**src/rtl/fetch_pkg.sv**
```systemverilog
// Shared constants and entry type for the instruction-fetch queue.
package fetch_pkg;

    localparam int PC_STEP = 4;

    typedef struct packed {
        logic [31:0] inst;
        logic [31:0] pc4;
    } fetch_entry_t;

endpackage

```
**src/rtl/fq_fifo.sv**
```systemverilog
// Synchronous circular buffer with flush and occupancy count.
module fq_fifo
    import fetch_pkg::*;
#(
    parameter int  DEPTH   = 4,
    parameter type entry_t = fetch_entry_t
) (
    input  logic                   clk_i,
    input  logic                   rst_i,
    input  logic                   flush_i,
    input  logic                   push_i,
    input  logic                   pop_i,
    input  entry_t                 wdata_i,
    output entry_t                 rdata_o,
    output logic [$clog2(DEPTH):0] occ_o
);

    localparam int PTR_W = $clog2(DEPTH);
    localparam logic [PTR_W:0] FULL = (PTR_W + 1)'(DEPTH);

    entry_t             mem_q [DEPTH];
    entry_t             mem_d [DEPTH];
    logic [PTR_W-1:0]   wr_ptr_q, wr_ptr_d;
    logic [PTR_W-1:0]   rd_ptr_q, rd_ptr_d;
    logic [PTR_W:0]     occ_q, occ_d;
    logic               do_push, do_pop;

    always_comb begin
        do_push  = push_i && !flush_i && (occ_q != FULL);
        do_pop   = pop_i && !flush_i && (occ_q != '0);
        mem_d    = mem_q;
        wr_ptr_d = wr_ptr_q;
        rd_ptr_d = rd_ptr_q;
        occ_d    = occ_q;
        if (flush_i) begin
            wr_ptr_d = '0;
            rd_ptr_d = '0;
            occ_d    = '0;
        end else begin
            if (do_push) begin
                mem_d[wr_ptr_q] = wdata_i;
                wr_ptr_d        = wr_ptr_q + 1'b1;
            end
            if (do_pop) begin
                rd_ptr_d = rd_ptr_q + 1'b1;
            end
            occ_d = occ_q + (PTR_W + 1)'(do_push) - (PTR_W + 1)'(do_pop);
        end
    end

    always_ff @(posedge clk_i) begin
        if (!rst_i) begin
            wr_ptr_q <= '0;
            rd_ptr_q <= '0;
            occ_q    <= '0;
        end else begin
            wr_ptr_q <= wr_ptr_d;
            rd_ptr_q <= rd_ptr_d;
            occ_q    <= occ_d;
        end
    end

    // Storage needs no reset: the head is masked to zero while empty.
    always_ff @(posedge clk_i) begin
        mem_q <= mem_d;
    end

    assign rdata_o = (occ_q != '0) ? mem_q[rd_ptr_q] : '0;
    assign occ_o   = occ_q;

endmodule

```
**src/rtl/fetch_queue.sv**
```systemverilog
// Instruction-fetch front end: owns the fetch PC, issues in-order memory
// requests and buffers returned instructions for decode.
module fetch_queue
    import fetch_pkg::*;
#(
    parameter int                DATA_W   = 32,
    parameter int                ADDR_W   = 32,
    parameter int                DEPTH    = 4,
    parameter logic [ADDR_W-1:0] RESET_PC = '0
) (
    input  logic                     clk_i,
    input  logic                     rst_i,
    input  logic                     start_i,
    input  logic                     redirect_i,
    input  logic [ADDR_W-1:0]        redirect_pc_i,
    output logic                     imem_req_o,
    output logic [ADDR_W-1:0]        imem_addr_o,
    input  logic                     imem_valid_i,
    input  logic [DATA_W-1:0]        imem_rdata_i,
    output logic                     dec_valid_o,
    output logic [DATA_W-1:0]        dec_inst_o,
    output logic [ADDR_W-1:0]        dec_pc4_o,
    input  logic                     dec_ready_i,
    output logic [$clog2(DEPTH):0]   occ_o
);

    localparam int CNT_W = $clog2(DEPTH) + 1;
    localparam logic [CNT_W:0]      LIMIT = (CNT_W + 1)'(DEPTH);
    localparam logic [ADDR_W-1:0]   STEP  = ADDR_W'(PC_STEP);

    typedef logic [DATA_W+ADDR_W-1:0] slot_t;

    logic [ADDR_W-1:0] pc_q, pc_d;
    logic [ADDR_W-1:0] ret_pc_q, ret_pc_d;
    logic [CNT_W-1:0]  inflight_q, inflight_d;
    logic [CNT_W-1:0]  drop_q, drop_d;
    logic [CNT_W-1:0]  occ;
    logic [CNT_W:0]    pending;
    logic              issue, resp, push, pop;
    slot_t             wdata, rdata;

    // ret_pc_q tracks the address of the next response that will be kept;
    // dropped responses do not advance it.
    always_comb begin
        pending    = {1'b0, occ} + {1'b0, inflight_q};
        issue      = rst_i && start_i && !redirect_i && (pending < LIMIT);
        resp       = imem_valid_i && (inflight_q != '0);
        push       = resp && (drop_q == '0) && !redirect_i;
        pop        = (occ != '0) && dec_ready_i;
        inflight_d = inflight_q + CNT_W'(issue) - CNT_W'(resp);
        wdata      = {imem_rdata_i, ret_pc_q + STEP};
        pc_d       = pc_q;
        ret_pc_d   = ret_pc_q;
        drop_d     = drop_q;
        if (redirect_i) begin
            pc_d     = redirect_pc_i;
            ret_pc_d = redirect_pc_i;
            drop_d   = inflight_q - CNT_W'(resp);
        end else begin
            if (issue) begin
                pc_d = pc_q + STEP;
            end
            if (push) begin
                ret_pc_d = ret_pc_q + STEP;
            end else if (resp && (drop_q != '0)) begin
                drop_d = drop_q - 1'b1;
            end
        end
    end

    always_ff @(posedge clk_i) begin
        if (!rst_i) begin
            pc_q       <= RESET_PC;
            ret_pc_q   <= RESET_PC;
            inflight_q <= '0;
            drop_q     <= '0;
        end else begin
            pc_q       <= pc_d;
            ret_pc_q   <= ret_pc_d;
            inflight_q <= inflight_d;
            drop_q     <= drop_d;
        end
    end

    fq_fifo #(
        .DEPTH   (DEPTH),
        .entry_t (slot_t)
    ) u_fifo (
        .clk_i   (clk_i),
        .rst_i   (rst_i),
        .flush_i (redirect_i),
        .push_i  (push),
        .pop_i   (pop),
        .wdata_i (wdata),
        .rdata_o (rdata),
        .occ_o   (occ)
    );

    assign imem_req_o              = issue;
    assign imem_addr_o             = pc_q;
    assign dec_valid_o             = (occ != '0);
    assign {dec_inst_o, dec_pc4_o} = rdata;
    assign occ_o                   = occ;

    resp_without_request: assert property (
        @(posedge clk_i) disable iff (!rst_i) !(imem_valid_i && (inflight_q == '0))
    );

endmodule
```
**config.mk**
```make
export PLATFORM = asap7
export DESIGN_NAME = fetch_queue
export DESIGN_NICKNAME = d
export VERILOG_FILES = /design/src/rtl/fetch_pkg.sv /design/src/rtl/fq_fifo.sv /design/src/rtl/fetch_queue.sv
export SDC_FILE = /design/constraint.sdc
export NUM_CORES = 1
export LEC_CHECK = 0
export ABC_AREA = 1
export BUFFER_PORTS_ARGS = -buffer_cell BUFx2_ASAP7_75t_R
export CORE_MARGIN = 0.5
export CORE_UTILIZATION = 34
export CORNER = BC
export CTS_BUF_LIST = BUFx2_ASAP7_75t_R
export DETAILED_ROUTE_END_ITERATION = 6
export HOLD_SLACK_MARGIN = 15.0
export PLACE_DENSITY = 0.65
export SETUP_SLACK_MARGIN = 2.0
export SLEW_MARGIN = 25
export SYNTH_ARGS = -nofsm -noshare
export SYNTH_HDL_FRONTEND = slang
export SYNTH_SLANG_ARGS = --single-unit
```
**constraint.sdc**
```tcl
# times in ps, capacitances in fF
create_clock -name clk_i -period 505 [get_ports clk_i]
set_clock_uncertainty 20 [all_clocks]
set_input_delay 75.75 -clock clk_i [delete_from_list [all_inputs] [get_ports clk_i]]
set_output_delay 75.75 -clock clk_i [all_outputs]
set_load 1 [all_outputs]
```
### After elaboration in Yosys (flattened, before gate mapping)

Index checks and enable logic that the tools add are counted.

| operators by class | value |
|---|---|
| equal/unequal tests | 2 |
| order comparisons | 4 |
| $add $sub $neg | 11 |
| mux-type cells | 14 |
| reduce and logical (&&, ||, !) cells | 24 |
| bitwise operators | 4 |

Operator list:

| operator | number |
|---|---|
| bitwise mux 256 bit | 1 |
| 2-to-1 mux 64 bit | 4 |
| binary-select mux 64 bit (select 2 bit) | 1 |
| demux 64 bit (select 2 bit) | 1 |
| 2-to-1 mux 32 bit | 4 |
| adder 32 x 3 -> 32 bit, second input constant | 2 |
| logical AND 1 bit | 13 |
| 2-to-1 mux 3 bit | 3 |
| nonzero test 3 bit | 3 |
| subtractor 3 x 1 -> 3 bit | 3 |
| adder 3 x 1 -> 3 bit | 2 |
| greater-or-equal comparator 3 bit, second input constant | 2 |
| inverter 2 -> 3 bit | 2 |
| nonzero test 2 bit | 3 |
| adder 2 x 1 -> 2 bit, second input constant | 2 |
| adder 3 x 3 -> 4 bit | 1 |
| less-than comparator 4 x 3 -> 1 bit, second input constant | 1 |
| AND reduction 2 bit | 2 |
| zero test 3 bit | 1 |
| less-than comparator 3 x 1 -> 1 bit, second input constant | 1 |
| != test 3 bit, second input constant | 1 |
| subtractor 3 x 1 -> 3 bit, second input constant | 1 |
| != test 2 bit, second input constant | 1 |
| inverter 1 bit | 2 |
| 2 further kinds | 2 |

| word-level totals | value |
|---|---|
| word-level logic and storage cells | 70 |
| output and inout port bits | 101 |
| bits in registers | 333 |

### Logic depth before layout (Yosys ltp)

| logic depth | value |
|---|---|
| word-level depth | 8 |
| depth in mapped cells | 11 |
| depth with buffers taken out | 9 |

### Cells and area by module

Synthesis repeated with hierarchy kept, for this count alone.

| second synthesis, totals | value |
|---|---|
| cell total of the unflattened synthesis | 1,883 |
| area, all modules | 242.961 um^2 |

Modules (own cells, without submodules):

| module | seq. area each (um^2) | instances | area an instance (um^2) | cells an instance |
|---|---|---|---|---|
| fq_fifo | 76.691 | 1 | 169.551 | 1,246 |
| fetch_queue | 19.829 | 1 | 73.410 | 637 |

### Worst setup path after synthesis

No wires, ideal clock.

| timing path | value |
|---|---|
| kind | input to output |
| start point | input rst_i |
| end point | output imem_req_o |
| path slack | 205.4 ps |
| arrival | 203.8 ps |
| path buffers | 2 |
| cell stages on the path | 7 |
| cells stage by stage | BUFx3 -> INVx3 -> NOR2x1 -> AND3x1 -> NAND2x1 -> INVx2 -> BUFx3 |

| on the way | value |
|---|---|
| word-level cells in the longest chain between the ends | 3 |

RTL lines:

| element | line | source |
|---|---|---|
| start: declaration | fetch_queue.sv:12 | `input logic rst_i,` |
| logical AND 1 bit (3 in a row) | fetch_queue.sv:46 | `issue = rst_i && start_i && !redirect_i && (pending < LIMIT);` |
| end: declaration | fetch_queue.sv:16 | `output logic imem_req_o,` |

No other way between the ends.

### Worst setup path after layout

| timing path | value |
|---|---|
| start point | register u_fifo.occ_q[2], in the netlist u_fifo.occ_o[2] |
| end point | output dec_pc4_o[3] |

| on the way | value |
|---|---|
| word-level cells in the longest chain between the ends | 2 |

RTL lines:

| element | line | source |
|---|---|---|
| start: declaration | fq_fifo.sv:25 | `logic [PTR_W:0] occ_q, occ_d;` |
| start signal: assignment | fq_fifo.sv:55 | `occ_q <= '0;` |
| start signal: assignment | fq_fifo.sv:59 | `occ_q <= occ_d;` |
| nonzero test 3 bit | fq_fifo.sv:68 | `assign rdata_o = (occ_q != '0) ? mem_q[rd_ptr_q] : '0;` |
| 2-to-1 mux 64 bit | fq_fifo.sv:68 |  |
| end: declaration | fetch_queue.sv:22 | `output logic [ADDR_W-1:0] dec_pc4_o,` |

No other way between the ends.

==> impl_metrics.json <==
{
  "clk_latency_ps": 80,
  "cap_viol_max_count": 0,
  "period_needed_ps": 410,
  "fillCellCount": 3355,
  "worstPathArrival_ps": 314,
  "clockRootBuffer": "BUFx2",
  "setup.worst_path.start": "u_fifo.occ_o[2]",
  "drt-initial-drc-count": 291,
  "grt_pass1_wl_um": 8760,
  "post_route_cells_drive_above_1_share": 0.301,
  "critPathRequiredTime_ps": 409,
  "power.static_leakage_nw": 165,
  "finalNetCount": 2293,
  "via_per_inst": 7.18,
  "design_power_total_mw": 2.55,
  "m4RoutedLength_um": 508,
  "dieArea_um2": 758,
  "hold_viol": 0,
  "cts_buffers": 56,
  "worstSetupEndpointType": "output pin",
  "yosys_most_used_dff": "DFFHQNx1",
  "async_reset_ff_frac": 0,
  "hold_path_class": "reg2reg",
  "routed-via-count": 17900,
  "cts_resized": 0,
  "synth_largest_type_area_fraction": 0.403,
  "timing.rr.end": "u_fifo.mem_q[45]",
  "pin_count": 171,
  "synthesis.yosys.warnings": 1,
  "detail_route.wl_per_cell_um": 2.26,
  "routed_wire_length_um": 5630,
  "drtAntennaViolNets": 0,
  "syn_avg_cell_area_um2": 0.127,
  "rsz0062_at_grt": "no",
  "yosys_register_bits": 331,
  "die_height_um": 27.5,
  "r2r-start": "drop_q[0]",
  "sort_of_element_at_the_start_of_the_critical_path": "flop",
  "pwr_density_cell_nw_per_um2": 9330,
  "worst_slew_pin_slew_ps": 220,
  "r2r.worst_path.cells": 10,
  "report.final.slew_viol_count": 0,
  "detailedRoute.firstPassIterationCount": 3,
  "clkSinkCount": 331,
  "globalRouteOverflowTotal": 0,
  "grt_start_max_net_pins": 130,
  "max_freq_ghz": 2.44,
  "max-slew-margin-rel": 0.311,
  "h-tree-depth": 2,
  "place.detailed.hpwl_um": 3580,
  "global_route.usage.total": 0.0884,
  "io_buffers": 170,
  "synthCells": 1887,
  "remaining_drc_errors": 0,
  "timing.final.setup_violations": 0,
  "timing.critical_path.fanout_max": 29,
  "clock_tree.buffer_depth": 3,
  "tritoncts_clock_tree": "done",
  "starting_utilization_of_the_core_area": 0.342,
  "route.m3.wl_um": 2690,
  "chipWidth_um": 27.5,
  "grt_pass1_vias": 17000,
  "path_clk_slew_ps": 20,
  "yosys-top-cells-area": "DFFHQNx1 40%, AO21x1 17%, NOR2x1 10%",
  "place.gp.congestion": 0.548,
  "post_synth_num_cell_types": 35,
  "synth_sequential_area_ratio": 0.403,
  "synth_area_um2": 239,
  "insertedDiodeCount": 0,
  "fp.coreArea_um2": 700,
  "crit_end": "dec_pc4_o[3]",
  "syn-num-nets": 1958,
  "worst-r2r-setup-slack_ps": 150,
  "fin_setup_tns_ps": 0,
  "site_row_count": 98,
  "area_growth_syn_to_layout_pct": 14.1,
  "period_share": 0.812,
  "status": "finished, final reports clean",
  "netlist.top_cell.by_area": "DFFHQNx1",
  "wire_length_on_m2_um": 2290,
  "vdd_drop_max_uv": 4110,
  "setup.worst_path.class": "reg2out"
}
[state kept, by name (all words and copies together) (netlist names)]
| register | flops |
|---|---|
| drop_q | 3 |
| ret_pc_q | 31 |
| inflight_q | 3 |
| u_fifo.occ_o | 3 |
| u_fifo.wr_ptr_q | 2 |
| imem_addr_o | 31 |
| u_fifo.rd_ptr_q | 2 |
| u_fifo.mem_q | 256 |
[cell usage in the layout (no fill, tap or decap), types with 2 or more instances in the layout]
cell / synthesis / routed
AND2x2: 57 / 57
NOR3x1: 7 / 7
DFFHQNx1: 331 / 329
NAND2x1: 117 / 117
OR3x1: 3 / 3
OR2x2: 7 / 7
NAND2x2: 2 / 2
XOR2x2: 18 / 18
BUFx3: 18 / 10
AOI21x1: 146 / 146
OR4x1: 11 / 11
INVx4: 1 / 2
AND4x1: 3 / 3
INVx3: 1 / 3
NAND3x1: 21 / 21
NOR2x1: 275 / 275
DFFHQNx2: 0 / 2
OAI21x1: 64 / 64
XNOR2x2: 3 / 3
INVx2: 2 / 7
AND3x1: 28 / 24
INVx1: 92 / 90
BUFx6f: 1 / 10
AO21x1: 475 / 475
OAI22x1: 3 / 3
AO21x2: 20 / 20
OA21x2: 64 / 64
BUFx2: 106 / 464
AND3x4: 0 / 3
[stage by stage]
step / instance area [um^2] / util / hold WS (ps) / std cells / worst slack, ps
after detailed placement: 251 / 0.359 / 14.4 / 2193 / 128
final: 273 / 0.390 / 15.2 / 2493 / 94.8
after floorplan: 239 / - / 13.3 / 1887 / 205
after CTS: 273 / 0.390 / 15.2 / 2490 / 86.4
after global routing: 273 / 0.390 / 15.8 / 2493 / 72.8
after global placement: 251 / 0.359 / 14.1 / 2193 / 132
[worst min-delay path by stage]
stage | startpoint | to | slack, ps | cells past startpoint
6_report | u_fifo.mem_q[95] | u_fifo.mem_q[95] | 15 | 1
5_1_grt | redirect_pc_i[1] | imem_addr_o[1] | 16 | 5
4_1_cts | u_fifo.mem_q[95] | u_fifo.mem_q[95] | 15 | 1
3_5_place_dp | u_fifo.mem_q[31] | u_fifo.mem_q[31] | 14 | 1
3_3_place_gp | u_fifo.mem_q[31] | u_fifo.mem_q[31] | 14 | 1
2_1_floorplan | u_fifo.mem_q[214] | u_fifo.mem_q[214] | 13 | 1
[power breakdown]
part | switching (mW) | total (mW) | internal [mW]
Combinational | 0.302 | 0.682 | 0.380
Sequential | 0.0958 | 1.31 | 1.21
Clock | 0.357 | 0.561 | 0.204
[cells in the mapped netlist (20+ instances only)]
master / n
INVx1: 92
NOR2x1: 275
NAND2x1: 117
AO21x2: 20
AOI21x1: 146
AND3x1: 28
AND2x2: 57
OAI21x1: 64
NAND3x1: 21
DFFHQNx1: 331
AO21x1: 475
BUFx2: 106
OA21x2: 64
[cell families after synthesis]
family / share of synthesized area
flops: 0.403
xor+xnor: 0.0141
buf+inv: 0.0611
compound gates: 0.315
fa+ha+maj: 0.00140
simple gates: 0.205
[worst max-delay path: stages (launching register included)]
cell and delay (ps):
DFFHQNx1 53, AND3x2 76, BUFx3 50, AOI21x1 17, BUFx2 20
[cell type report]
type / instances / area, um^2 / area share
multi-input combinational: 1330 / 128 / 0.470
clock buffer: 77 / 5.61 / 0.0206
sequential: 331 / 96.5 / 0.354
timing repair buffer: 407 / 30.5 / 0.112
tap: 246 / 7.17 / 0.0263
clock inverter: 6 / 0.394 / 0.00144
inverter: 96 / 4.34 / 0.0159
[per-layer routing]
layer  share of wire  GRT usage  up-vias
M7                 0          0        -
M6                 0          0        0
M5             0.024     0.0178        0
M4             0.090     0.0236      139
M3              0.48      0.176      929
M2              0.41      0.213     9844
M1                 -          -     6994
[timing repair]
item                                   CTS  global route
hold buffers                           214             3
endpoints found under the hold margin  206             3
setup buffers                            0             0
No activity file was read; power rests on OpenSTA's default activity.
